<file path="src/rtl/psoc_audio_tdm_tx.sv">
// Multi-channel audio serializer: pops whole frames from a valid/ready source and
// shifts them out as I2S, left-justified or TDM with internally divided MCLK/SCLK.
module psoc_audio_tdm_tx #(
  parameter int SAMPLE_BITS       = 24,
  parameter int SLOT_BITS         = 32,
  parameter int CHANNELS          = 2,
  parameter int MCLK_DIV          = 4,
  parameter int SCLK_DIV          = 16,
  parameter int UNDERRUN_CNT_BITS = 16
) (
  input  logic                              clk,
  input  logic                              rst,
  input  logic                              enable,
  input  logic [1:0]                        mode,
  input  logic                              mute,
  input  logic [CHANNELS*SAMPLE_BITS-1:0]   frame_data,
  input  logic                              frame_valid,
  output logic                              frame_ready,
  input  logic                              clear_underrun,
  output logic                              underrun,
  output logic [UNDERRUN_CNT_BITS-1:0]      underrun_count,
  output logic                              busy,
  output logic                              mclk,
  output logic                              sclk,
  output logic                              lrclk,
  output logic                              sdata
);

  localparam int FRAME_BITS = CHANNELS * SLOT_BITS;
  localparam int DATA_BITS  = CHANNELS * SAMPLE_BITS;
  localparam int MCLK_W     = $clog2(MCLK_DIV);
  localparam int DIV_W      = $clog2(SCLK_DIV);
  localparam int BIT_W      = (FRAME_BITS > 2) ? $clog2(FRAME_BITS) : 1;

  localparam logic [MCLK_W-1:0] MCLK_LAST = MCLK_W'(MCLK_DIV - 1);
  localparam logic [MCLK_W-1:0] MCLK_HALF = MCLK_W'(MCLK_DIV / 2);
  localparam logic [DIV_W-1:0]  DIV_LAST  = DIV_W'(SCLK_DIV - 1);
  localparam logic [DIV_W-1:0]  DIV_HALF  = DIV_W'(SCLK_DIV / 2);
  localparam logic [BIT_W-1:0]  BIT_LAST  = BIT_W'(FRAME_BITS - 1);
  localparam logic [BIT_W-1:0]  BIT_HALF  = BIT_W'(FRAME_BITS / 2);

  typedef enum logic [1:0] {IDLE, RUN, STOP} state_e;
  typedef enum logic [1:0] {FMT_I2S, FMT_LJ, FMT_TDM} fmt_e;

  state_e                       state_q, state_d;
  fmt_e                         fmt_q, fmt_d;
  logic [MCLK_W-1:0]            mclk_cnt_q, mclk_cnt_d;
  logic [DIV_W-1:0]             div_q, div_d;
  logic [BIT_W-1:0]             bit_q, bit_d;
  logic [FRAME_BITS-1:0]        ser_q, ser_d, load_vec;
  logic [UNDERRUN_CNT_BITS-1:0] cnt_q, cnt_d;
  logic                         mclk_q, mclk_d, sclk_q, sclk_d;
  logic                         lrclk_q, lrclk_d, sdata_q, sdata_d;
  logic [DATA_BITS-1:0]         load_src;
  logic                         load, load_miss;

  assign load_src = (frame_valid && !mute) ? frame_data : '0;

  // Reorder the captured samples into transmit order: frame bit b sits at ser[b], MSB first per slot.
  always_comb begin
    load_vec = '0;
    for (int s = 0; s < CHANNELS; s++) begin
      for (int j = 0; j < SAMPLE_BITS; j++) begin
        load_vec[s*SLOT_BITS + j] = load_src[s*SAMPLE_BITS + SAMPLE_BITS - 1 - j];
      end
    end
  end

  always_comb begin
    // NOTE: every signal gets a default here so no path leaves one unassigned and infers a latch.
    state_d    = state_q;
    fmt_d      = fmt_q;
    div_d      = '0;
    bit_d      = '0;
    ser_d      = ser_q;
    sdata_d    = sdata_q;
    cnt_d      = cnt_q;
    load       = 1'b0;
    mclk_cnt_d = (mclk_cnt_q == MCLK_LAST) ? '0 : mclk_cnt_q + 1'b1;
    mclk_d     = (mclk_cnt_d >= MCLK_HALF);

    unique case (state_q)
      IDLE: begin
        if (enable) begin
          load    = 1'b1;
          state_d = RUN;
          unique case (mode)
            2'd1:    fmt_d = FMT_LJ;
            2'd2:    fmt_d = FMT_TDM;
            default: fmt_d = FMT_I2S;
          endcase
        end
      end
      default: begin
        div_d   = (div_q == DIV_LAST) ? '0 : div_q + 1'b1;
        bit_d   = bit_q;
        state_d = enable ? RUN : STOP;
        if (div_q == DIV_LAST) begin
          if (bit_q == BIT_LAST) begin
            bit_d   = '0;
            load    = enable;
            state_d = enable ? RUN : IDLE;
          end else begin
            bit_d = bit_q + 1'b1;
          end
        end
      end
    endcase

    load_miss = load && !frame_valid;

    // ser[0] always holds the data bit of the current SCLK period; I2S sends it one period late.
    if (load) begin
      ser_d   = load_vec;
      sdata_d = (fmt_d == FMT_I2S) ? ser_q[0] : load_vec[0];
    end else if (state_d == IDLE) begin
      ser_d   = '0;
      sdata_d = 1'b0;
    end else if (div_q == DIV_LAST) begin
      ser_d   = ser_q >> 1;
      sdata_d = (fmt_q == FMT_I2S) ? ser_q[0] : ser_q[1];
    end

    sclk_d  = (state_d != IDLE) && (div_d >= DIV_HALF);
    lrclk_d = 1'b0;
    if (state_d != IDLE) begin
      unique case (fmt_d)
        FMT_LJ:  lrclk_d = (bit_d < BIT_HALF);
        FMT_TDM: lrclk_d = (bit_d == '0);
        default: lrclk_d = (bit_d >= BIT_HALF);
      endcase
    end

    if (clear_underrun) begin
      cnt_d = '0;
    end else if (load_miss && (cnt_q != '1)) begin
      cnt_d = cnt_q + 1'b1;
    end
  end

  // NOTE: state uses non-blocking assignments so every flop samples pre-edge values.
  always_ff @(posedge clk) begin
    if (rst) begin
      // NOTE: the wide shift register is reset too, so the I2S lead-in bit after reset is a defined 0.
      state_q    <= IDLE;
      fmt_q      <= FMT_I2S;
      mclk_cnt_q <= '0;
      div_q      <= '0;
      bit_q      <= '0;
      ser_q      <= '0;
      cnt_q      <= '0;
      mclk_q     <= 1'b0;
      sclk_q     <= 1'b0;
      lrclk_q    <= 1'b0;
      sdata_q    <= 1'b0;
    end else begin
      state_q    <= state_d;
      fmt_q      <= fmt_d;
      mclk_cnt_q <= mclk_cnt_d;
      div_q      <= div_d;
      bit_q      <= bit_d;
      ser_q      <= ser_d;
      cnt_q      <= cnt_d;
      mclk_q     <= mclk_d;
      sclk_q     <= sclk_d;
      lrclk_q    <= lrclk_d;
      sdata_q    <= sdata_d;
    end
  end

  // The pop strobe must coincide with the capture, so it is decoded rather than registered.
  assign frame_ready    = load && !rst;
  assign underrun       = load_miss && !rst;
  assign underrun_count = cnt_q;
  assign busy           = (state_q != IDLE);
  assign mclk           = mclk_q;
  assign sclk           = sclk_q;
  assign lrclk          = lrclk_q;
  assign sdata          = sdata_q;

endmodule

</file>
<file path="config.mk">
export PLATFORM = asap7
export DESIGN_NAME = psoc_audio_tdm_tx
export DESIGN_NICKNAME = d
export VERILOG_FILES = /design/src/rtl/psoc_audio_tdm_tx.sv
export SDC_FILE = /design/constraint.sdc
export NUM_CORES = 1
export LEC_CHECK = 0
export BUFFER_PORTS_ARGS = -buffer_cell BUFx2_ASAP7_75t_R
export CAP_MARGIN = 40
export CORE_ASPECT_RATIO = 1.5
export CORE_UTILIZATION = 30
export CORNER = TC
export DETAILED_ROUTE_END_ITERATION = 10
export SLEW_MARGIN = 10
export SYNTH_ARGS = -nofsm -noshare
export SYNTH_HDL_FRONTEND = slang
export SYNTH_SLANG_ARGS = --single-unit
export TNS_END_PERCENT = 5
</file>
<file path="constraint.sdc">
# times in ps, capacitances in fF
create_clock -name clk -period 310 [get_ports clk]
set_input_delay 62 -clock clk [delete_from_list [all_inputs] [get_ports clk]]
set_output_delay 62 -clock clk [all_outputs]
set_load 1 [all_outputs]
</file>
# Word-level counts from Yosys, hierarchy flattened
# Index checks and enable logic that the tools add are counted.
[word_totals] regBits=92 in_bits=56 wordCells=78
[op_classes] n_addsub=4 order_cmp=4 eq_ne=8 muxes=29 n_bitwise=1 reduce_logical=20
[ops] operator="56-bit 2-to-1 mux" count=3
[ops] operator="48-bit 2-to-1 mux" count=1
[ops] operator="6-bit 2-to-1 mux" count=3
[ops] operator="16-bit by 1-bit adder with 16-bit output, second input constant" count=1
[ops] operator="2-bit 2-to-1 mux" count=8
[ops] operator="16-bit inequality test, second input constant" count=1
[ops] operator="1-bit 2-to-1 mux" count=10
[ops] operator="2-bit zero test" count=4
[ops] operator="4-bit 2-to-1 mux" count=2
[ops] operator="6-bit by 1-bit adder with 6-bit output, second input constant" count=1
[ops] operator="2-bit == test, second input constant" count=3
[ops] operator="6-bit == test, second input constant" count=1
[ops] operator="6-bit greater-or-equal comparator, second input constant" count=1
[ops] operator="1-bit logical AND" count=6
[ops] operator="6-bit zero test" count=1
[ops] operator="6-bit < comparator, second input constant" count=1
[ops] operator="4-bit by 1-bit adder with 4-bit output, second input constant" count=1
[ops] operator="2-bit by 1-bit == test with 1-bit output, second input constant" count=2
[ops] operator="4-bit == test, second input constant" count=1
[ops] operator="4-bit greater-or-equal comparator, second input constant" count=1
[ops] operator="2-bit case mux with 2 select lines" count=1
[ops] operator="2-bit nonzero test" count=2
[ops] operator="2-bit OR reduction" count=2
[ops] operator="1-bit zero test" count=3
[ops] operator="6 further kinds" count=6

# Depth between registers and ports, before layout
# Gate-level depths: netlist of the first run.
[depth] depth_word=7 depth_mapped=8

# Least setup slack after synthesis of the first run
# OpenSTA, ideal clock, no wires.
[synth_path] path_kind="register to register" start="reg div_q[0]" end="reg ser_q[18]" setup_ps=20.6 t_arrival_ps=328.9 setup_slack_ps=-39.5 stages_incl_launch_ff=9 n_path_buf=2 synth_period_minus_slack_ps=349.5 cell_sequence="DFFHQNx1 -> OR4x1 -> OR4x1 -> OAI21x1 -> AND3x1 -> BUFx3 -> BUFx6f -> NAND2x1 -> AOI221x1"
[synth_via] elab_chain_cells=6 word_cells_on_any_way=9 cone_classes="eq/ne: 1; mux: 6; reduce/logical: 2"
[synth_lines] element="start, declared" line="48" text="logic [DIV_W-1:0] div_q, div_d;"
[synth_lines] element="start signal, assigned" line="160" text="div_q <= div_d;"
[synth_lines] element="4-bit == test *" line="98, 119"
[synth_lines] element="2-bit 2-to-1 mux" line="98" text="if (div_q == DIV_LAST) begin"
[synth_lines] element="2-bit 2-to-1 mux" line="82" text="unique case (state_q)"
[synth_lines] element="2-bit zero test" line="116" text="end else if (state_d == IDLE) begin"
[synth_lines] element="56-bit 2-to-1 mux" line="116"
[synth_lines] element="56-bit 2-to-1 mux" line="113" text="if (load) begin"
[synth_lines] element="end signal, assigned" line="162" text="ser_q <= ser_d;"
[synth_lines] element="end, declared" line="50" text="logic [FRAME_BITS-1:0] ser_q, ser_d, load_vec;"
# Mark *: on every way between the ends. The rest lies on a longest branch, timed or not.
# A chain may end at the register's enable or synchronous reset.

# Final worst setup path of the first run
[layout_path] start="reg div_q[0]" end="out underrun"
[layout_via] elab_chain_cells=5
[layout_lines] element="4-bit == test" line="98"
[layout_lines] element="1-bit 2-to-1 mux" line="98"
[layout_lines] element="1-bit 2-to-1 mux" line="82"
[layout_lines] element="1-bit logical AND" line="110" text="load_miss = load && !frame_valid;"
[layout_lines] element="1-bit logical AND" line="173" text="assign underrun = load_miss && !rst;"
[layout_lines] element="end, declared" line="20" text="output logic underrun,"
# No other way between the ends.

==> flow_summary.json, run 1 <==
{
  "status": "complete, but fails checks",
  "violations": "setup timing",
  "wl_m3_um": 626,
  "p_switching_uw": 189,
  "power_frac_clock_pct": 34.4,
  "drive_above_1_share_pct": 34.3,
  "synth_top_cells_by_count": "DFFHQNx1 (90), NAND2x1 (63), AO21x1 (56), AOI221x1 (46), INVx1 (39)",
  "pwr-share-seq_pct": 52.7,
  "std_cell_rows": 65,
  "avgSynthCellArea_sq_um": 0.142,
  "synthArstFlopShare_pct": 0,
  "ys_ff_latch": 90,
  "drc_errors": 0,
  "fmax_mhz": 2760,
  "synth_top_area_share_pct": 41.7,
  "ys_seq_area_share_pct": 41.7,
  "cts_root_buf": "BUFx4",
  "chipHeight_um": 19.7,
  "cts_buffer_depth": 2,
  "cap_violations": 0,
  "die-area_sq_um": 273,
  "ant_nets": 0,
  "cpPeakStageDelay_ps": 59,
  "yosysWarnings": 1,
  "synth_top_cell_by_area": "DFFHQNx1",
  "grtUsageTotal_pct": 5.90,
  "swShare_pct": 27.2,
  "coreArea_sq_um": 207,
  "critPathRequiredTime_ps": 248,
  "syn_to_final_growth_pct": 22.2,
  "clock-sinks": 90,
  "synth_area_leaders": "DFFHQNx1 (42%), AOI221x1 (15%), NAND2x1 (8.8%)",
  "relSlewSlack_pct": 49.8,
  "start_util_pct": 30.5,
  "rrSetupSlack_ps": -20,
  "ioPinCount": 79,
  "crit_path_top_delay_cell": "DFFHQNx1",
  "r2r-end": "ser_q[8]",
  "power_density_nw_per_um2": 9030,
  "reg2reg_depth": 9,
  "skew_ps": 5.72,
  "post-synth-top-count-cell": "DFFHQNx1",
  "path_cells": "OR4x1 -> OR4x1 -> OAI21x1 -> BUFx3 -> AND3x1 -> BUFx3",
  "clock_latency_ps": 68,
  "syn_area_sq_um": 63.0,
  "crit_path_start_kind": "flip-flop",
  "p_leak_uw": 0.0662,
  "whs_path_depth": 2,
  "grt_pass1_wl_um": 2070,
  "hold_end": "bit_q[5]",
  "slew_violations": 0,
  "setup_ws_ps": -51.8,
  "hp-class": "primary input to flip-flop",
  "min_from": "rst",
  "routedWlPerCell_um": 1.92,
  "grt_max_degree": 51,
  "critPathArrivalTime_ps": 300,
  "rsz0062_at_grt": "yes",
  "m4_length_um": 106,
  "grt_overflow": 0,
  "htreeDepth": 3,
  "grt_pass1_vias": 4342,
  "numPortBuffers": 78,
  "cts_buffers": 9,
  "clk_pin_slew_ps": 32,
  "dpl.hpwl_um": 935,
  "ctsHoldBuffers": 0,
  "dr.pass1.iters": 2,
  "m2Wirelength_um": 514,
  "wirelength_um": 1310,
  "gp_congestion": 0.520,
  "power.internal_uw": 506,
  "vias_per_cell": 6.52,
  "syn_nets": 501,
  "setup_violations": 47,
  "tightest_slew_ps": 161,
  "whs_ps": 9.63,
  "peakVddDrop_v": 0.00271,
  "antennaDiodeCount": 0,
  "r2r_start": "div_q[0]",
  "ys_types": 26,
  "synth_ff_type": "DFFHQNx1",
  "fin_nets": 602,
  "cts_tree": "built",
  "syn_inst": 445,
  "worstPathMaxFanout": 3,
  "top_layer": "M5",
  "chipWidth_um": 13.8,
  "min_period_ps": 362,
  "fin_crit_sh_pct": 117,
  "crit_type": "flip-flop to primary output",
  "drtIter0Drc": 85,
  "cp-end-kind": "primary output",
  "hold_viol": 0,
  "vias": 4438,
  "comb_power_share_pct": 12.9,
  "final_core_util_pct": 37.2
}
==> sequential cells by signal, summed over array words and instances, names as in the netlist <==
signal          flops
sdata               1
fmt_q               2
div_q               4
mclk_cnt_q          2
ser_q              56
lrclk               1
underrun_count     16
bit_q               6
state_q             2
==> through the flow <==
step	total power, uW	instance area [sq um]	cells	TNS, ps	setup WS (ps)
2_1_floorplan	443	63.4	445	-1560	-31.1
3_3_place_gp	467	73.7	658	0	0.735
3_5_place_dp	468	73.7	658	-19.6	-4.85
4_1_cts	697	76.3	677	-103	-54.4
5_1_grt	714	76.9	681	-926	-63.7
6_report	695	76.9	681	-555	-51.8
==> cells in the final DEF, fill, tap and decap left out, types with 10 or more instances in the layout <==
cell type  Yosys  final
NOR2x1        10     10
AND2x2        13     13
AND3x1        18     16
NAND2x1       63     62
AOI221x1      46     46
INVx1         39     39
DFFHQNx1      90     90
AO21x1        56     56
BUFx2         26     76
OAI21x1       11     11
BUFx3          2     41
OR3x1         12     12
OA211x2       17     17
==> cell families (layout without fill, tap and decap cells) <==
family,after synthesis,after routing,synth area share [%]
buf+inv,70,176,6.69
simple gates,132,132,18.8
compound gates,145,145,30.8
flops,90,90,41.7
xor+xnor,8,8,2.04
==> worst max path at each step <==
stage                      startpoint           endpoint  slack [ps]
CTS                          div_q[0]           underrun         -54
floorplan                    div_q[0]          ser_q[18]         -31
global route                 div_q[0]           underrun         -64
global placement    underrun_count[9]  underrun_count[5]         0.7
detailed placement  underrun_count[9]  underrun_count[5]          -5
finish                       div_q[0]           underrun         -52
==> power by group through the flow <==
| stage | logic [uW] | registers [uW] | clock network [uW] |
|---|---|---|---|
| 3_3_place_gp | 86.4 | 381 | 0 |
| 6_report | 89.5 | 366 | 239 |
| 2_1_floorplan | 62.6 | 380 | 0 |
| 4_1_cts | 88.7 | 366 | 242 |
| 3_5_place_dp | 87.0 | 381 | 0 |
| 5_1_grt | 94.4 | 367 | 253 |
==> layer usage <==
layer  vias up  global-route usage [%]
M4          50                    2.07
M3         204                    11.6
M1        1785                       -
M5           0                    2.39
M6           0                       0
M2        2399                    12.8
M7           -                       0
==> worst max-delay path: cells and delay by family, from the launching register on <==
kind | cells | cell delay, ps
buffers and inverters | 2 | 40
AO/OA/AOI/OAI | 1 | 18
AND/OR/NAND/NOR | 3 | 114
flip-flops | 1 | 59
==> what timing repair did <==
item,in CTS,in global routing
setup endpoints to repair,43,54
setup buffers,3,4
pin swaps,4,5
gates resized for setup,4,4
==> area by class of cell <==
| cell class | count | area, sq um |
|---|---|---|
| fillers | 985 | 130 |
| flip-flops and latches | 90 | 26.2 |
| repair buffers | 121 | 10.2 |
| multi-input cells | 285 | 32.7 |
| well taps | 130 | 3.79 |
| clock inverters | 4 | 0.671 |
| inverters | 39 | 1.71 |
| clock buffers | 12 | 1.59 |
Power figures use the tool's default switching activity.
==> inputs of run 2 (changes only) <==
- PLACE_DENSITY: not set -> 0.53
- SETUP_SLACK_MARGIN: not set -> 10.0
==> run 2 against run 1 <==
Compared with the run above: the flow still finishes with violations (setup timing); combinational power grew 3.0%; power down 3.1%; first-iteration DRC count is 4.7% lower; sequential power barely moved; critical path type unchanged; maximum frequency rose by 0.46%; die area stayed put; sequential share of layout area down 0.27 points; critical path depth is the same; count of clock-buffer cells in the layout up 1; non-clock buffer count is 8 higher; sequential cell count stayed put; core utilization grew 0.30 points.
==> flow_summary.json, run 2 (synthesis gave the netlist of run 1 again) <==
{
  "status": "complete, but fails checks",
  "violations": "setup timing",
  "whs_path_depth": 3,
  "final_core_util_pct": 37.5,
  "htreeDepth": 3,
  "grt_overflow": 0,
  "cap_violations": 0,
  "cp-end-kind": "primary output",
  "path_delay_family": "simple AND/OR/NAND/NOR gates",
  "clk_pin_slew_ps": 30,
  "cts_buffers": 9,
  "relSlewSlack_pct": 46.7,
  "power_density_nw_per_um2": 8680,
  "min_from": "frame_data[19]",
  "drc_errors": 0,
  "critPathRequiredTime_ps": 248,
  "wirelength_um": 1340,
  "grt_pass1_vias": 4643,
  "fin_crit_sh_pct": 116,
  "final_cell_mix": "DFFHQNx1 (90), BUFx2 (77), NAND2x1 (61)",
  "grt.busiest_layer": "M3",
  "slew_violations": 0,
  "cts_buffer_depth": 2,
  "coreArea_sq_um": 207,
  "ant_nets": 0,
  "rsz0062_at_grt": "yes",
  "r2r_start": "div_q[2]",
  "critPathArrivalTime_ps": 298,
  "crit_top_cell": "OR4x1",
  "path_cells": "OR4x1 -> OR4x1 -> OAI21x1 -> BUFx6f -> AND3x1 -> BUFx3",
  "die-area_sq_um": 273,
  "cts_tree": "built",
  "rrSetupSlack_ps": 0.2,
  "gp_congestion": 0.504,
  "p_leak_uw": 0.0672,
  "crit_type": "flip-flop to primary output",
  "grt_pass1_wl_um": 2170,
  "hold_end": "ser_q[4]",
  "ioPinCount": 79,
  "std_cell_rows": 65,
  "skew_ps": 5.62,
  "cts_root_buf": "BUFx4",
  "power_uw": 673,
  "start_util_pct": 30.5,
  "drtIter0Drc": 81,
  "hold_viol": 0,
  "hp-class": "primary input to flip-flop",
  "critPathBufInv": 2,
  "peakVddDrop_v": 0.00251,
  "largest-register": "ser_q",
  "clock_latency_ps": 67,
  "numPortBuffers": 78,
  "largest_reg_flops": 56,
  "tightest_slew_ps": 170,
  "setup_violations": 2,
  "min_period_ps": 360,
  "dpl.hpwl_um": 959,
  "grtUsageTotal_pct": 6.20,
  "layout_commonest_cell": "DFFHQNx1",
  "grt_use_m2_pct": 12.4,
  "routedWlPerCell_um": 1.95,
  "grt_max_degree": 49,
  "crit_path_top_delay_cell": "DFFHQNx1",
  "chipWidth_um": 13.8,
  "ctsHoldBuffers": 0,
  "fin_nets": 610,
  "setup_ws_ps": -50.2,
  "gr-usage-m3_pct": 13.2,
  "worstPathMaxFanout": 3,
  "clock-sinks": 90,
  "chipHeight_um": 19.7,
  "grt_use_m4_pct": 1.79,
  "antennaDiodeCount": 0,
  "crit_path_start_kind": "flip-flop",
  "syn_to_final_growth_pct": 23.2,
  "r2r-end": "ser_q[34]",
  "fmax_mhz": 2780,
  "vias_per_cell": 6.42,
  "drive_above_1_share_pct": 35.8,
  "dr.pass1.iters": 3,
  "vias": 4425,
  "cpPeakStageDelay_ps": 58,
  "reg2reg_depth": 8
}
[run 2: cell types whose count changed in the layout (fill, tap and decap cells not counted), sizes merged]
cell and delta:
BUF +9, INV -1
[run 2: worst max path at each step]
stage	startpoint	cells past startpoint	end	slack [ps]
2_1_floorplan	div_q[0]	8	ser_q[18]	-31
3_3_place_gp	div_q[3]	7	ser_q[45]	-4
3_5_place_dp	div_q[3]	7	ser_q[45]	-4
4_1_cts	div_q[2]	6	underrun	-53
5_1_grt	div_q[2]	6	underrun	-61
6_report	div_q[2]	6	underrun	-50
[run 2: layout make-up]
type                    instances  area, sq um
repair buffers                129         11.0
well taps                     130         3.79
clock inverters                 3        0.554
flip-flops and latches         90         26.2
fillers                      1007          129
clock buffers                  13         1.43
inverters                      39         1.71
multi-input cells             285         32.8
[run 2: power breakdown]
part | switching [uW] | internal [uW]
Clock | 127 | 87.8
Combinational | 47.8 | 44.4
Sequential | 8.66 | 358
[run 2: worst register-to-register path, stage by stage (launching register included)]
cell      delay [ps]
DFFHQNx1          58
OR4x1             46
OR4x1             41
OAI21x1           22
BUFx3             24
AND3x4            35
BUFx12f           27
NAND2x1           20
AOI221x1          17
[run 2: per-stage QoR]
stage	cells	hold WS (ps)	TNS [ps]	instance area, sq um	setup slack, ps
final	689	20.2	-93.4	77.6	-50.2
after global routing	689	16.5	-242	77.6	-60.5
after CTS	689	18.2	-106	77.4	-52.6
after detailed placement	667	58.3	-40.0	74.2	-3.91
after global placement	667	58.3	-21.1	74.2	-3.92
after floorplan	445	55.6	-1560	63.4	-31.1
[run 2: repair_timing]
item,in CTS,in global routing
setup buffers,5,0
endpoints found under the setup margin,63,59
pin swaps,6,9
cloned,1,0
resized for setup,15,3
[run 2: metal layers]
metal,up-vias,routed length (um)
M1,1801,-
M2,2413,511
M3,151,688
M4,60,74
M5,0,66
M6,0,0
M7,-,0
==> inputs of run 3 (changes only) <==
- TNS_END_PERCENT: 5 -> not set
==> run 3 against run 2 <==
Compared with the run above: the flow still finishes with violations (setup timing); die area unchanged; sequential cell count unchanged; clock power shrank 9%; combinational power rose by 0.9%; cell count is 0.29% higher; clock skew is 0.30 ps lower; maximum frequency decreased by 0.26%; sequential power barely moved; sequential share of layout area decreased by 0.11 points; design area grew 0.32%; critical path type unchanged.
==> flow_summary.json, run 3 (synthesis gave the netlist of run 1 again) <==
{
  "crit_path_start_kind": "flip-flop",
  "dr.pass1.iters": 3,
  "critPathRequiredTime_ps": 248,
  "coreArea_sq_um": 207,
  "fillers": 1021,
  "peakVddDrop_v": 0.00189,
  "fin_crit_sh_pct": 116,
  "p_leak_uw": 0.0680,
  "top_layer": "M5",
  "grtUsageTotal_pct": 5.99,
  "slew_violations": 0,
  "std_cell_rows": 65,
  "layout_commonest_cell": "DFFHQNx1",
  "antennaDiodeCount": 0,
  "skew_ps": 5.32,
  "relSlewSlack_pct": 60.0,
  "clk_pin_slew_ps": 30,
  "m2Wirelength_um": 530,
  "cts_buffers": 9,
  "power_density_nw_per_um2": 8420,
  "drc_errors": 0,
  "setup_ws_ps": -51.1,
  "worstPathMaxFanout": 3,
  "hp-class": "primary input to flip-flop",
  "chipWidth_um": 13.8,
  "violations": "setup timing",
  "clock_latency_ps": 67,
  "m4_length_um": 90,
  "largest-register": "ser_q",
  "dpl.hpwl_um": 936,
  "min_period_ps": 361,
  "whs_ps": 19.6,
  "cts_buffer_depth": 2,
  "chipHeight_um": 19.7,
  "fin_nets": 613,
  "cts_root_buf": "BUFx4",
  "wl_m3_um": 653,
  "wirelength_um": 1320,
  "routedWlPerCell_um": 1.90,
  "rsz0062_at_grt": "yes",
  "status": "complete, but fails checks",
  "grt_max_degree": 51,
  "clock-sinks": 90,
  "syn_to_final_growth_pct": 23.5,
  "cts_tree": "built",
  "drive_above_1_share_pct": 35.7,
  "critPathArrivalTime_ps": 299,
  "ioPinCount": 79,
  "tightest_slew_ps": 128,
  "setup_tns_ps": -91.0,
  "ant_nets": 0,
  "vias_per_cell": 6.44,
  "grt_pass1_vias": 4368,
  "hold_viol": 0,
  "drtIter0Drc": 89,
  "ctsHoldBuffers": 0,
  "grt_pass1_wl_um": 2110,
  "grt_overflow": 0,
  "htreeDepth": 3,
  "die-area_sq_um": 273,
  "cp-end-kind": "primary output",
  "crit_type": "flip-flop to primary output",
  "vias": 4452,
  "numPortBuffers": 78,
  "fmax_mhz": 2770,
  "final_cell_mix": "DFFHQNx1 (90), BUFx2 (76), NAND2x1 (62)",
  "largest_reg_flops": 56,
  "gp_congestion": 0.541,
  "start_util_pct": 30.5,
  "cap_violations": 0,
  "setup_violations": 2
}
run 3: cell count changes in the layout (fill, tap and decap cells not counted), moves of 2 or more:
cell / before / now
BUFx6f: 5 / 13
BUFx3: 45 / 41
INVx5: 0 / 3
AND2x2: 13 / 11
AND2x4: 0 / 2
BUFx12f: 3 / 1
BUFx4f: 2 / 0
run 3: worst paths after layout:
| kind | start | endpoint | slack, ps | depth (start not counted) |
|---|---|---|---|---|
| max | div_q[1] | underrun | -51 | 6 |
| min | frame_data[26] | ser_q[53] | 20 | 3 |
| max reg2reg | underrun_count[2] | underrun_count[0] | 0.5 | 8 |
| min reg2reg | ser_q[2] | ser_q[2] | 59 | 1 |
run 3: layer usage:
metal / vias to the layer above / global-route usage [%]
M1: 1806 / -
M2: 2422 / 12.9
M3: 180 / 12.1
M4: 44 / 2.31
M5: 0 / 1.79
M6: 0 / 0
M7: - / 0
run 3: final cells by class:
cell class                 instances  area, sq um  share of cell area [%]
inverter                          39         1.75                    2.25
timing repair buffer             132         11.4                    14.6
clock buffer                       9        0.919                    1.18
sequential                        90         26.2                    33.7
clock inverter                     6        0.846                    1.09
tap                              130         3.79                    4.87
multi-input combinational        285         32.9                    42.2
run 3: what timing repair did:
action                                  CTS  global route
hold endpoints to repair                  0             0
pin swaps                                 4             5
setup buffers                             5             5
gates cloned                              0             1
gates resized for setup                   8             6
endpoints found under the setup margin   59            64
run 3: power breakdown:
part           switching [uW]  internal [uW]  leakage (uW)
Sequential               8.72            357        0.0200
Clock                     131           65.5       0.00186
Combinational            47.9           45.0        0.0462
run 3: worst max-delay path, stage by stage (launching register included):
cell and delay, ps:
DFFHQNx1 57, OR4x1 45, OR4x1 45, OAI21x1 18, BUFx3 22, AND3x1 26
BUFx3 19
run 3: per-stage QoR:
stage	std cells	util, %	power [uW]	setup slack, ps	area [sq um]
after floorplan	445	-	443	-31.0	63.7
after global placement	665	36.1	469	3.10	74.5
after detailed placement	665	36.1	470	1.17	74.5
after CTS	685	37.3	658	-54.0	77.0
after global routing	691	37.7	676	-63.0	77.8
final	691	37.7	655	-51.1	77.8
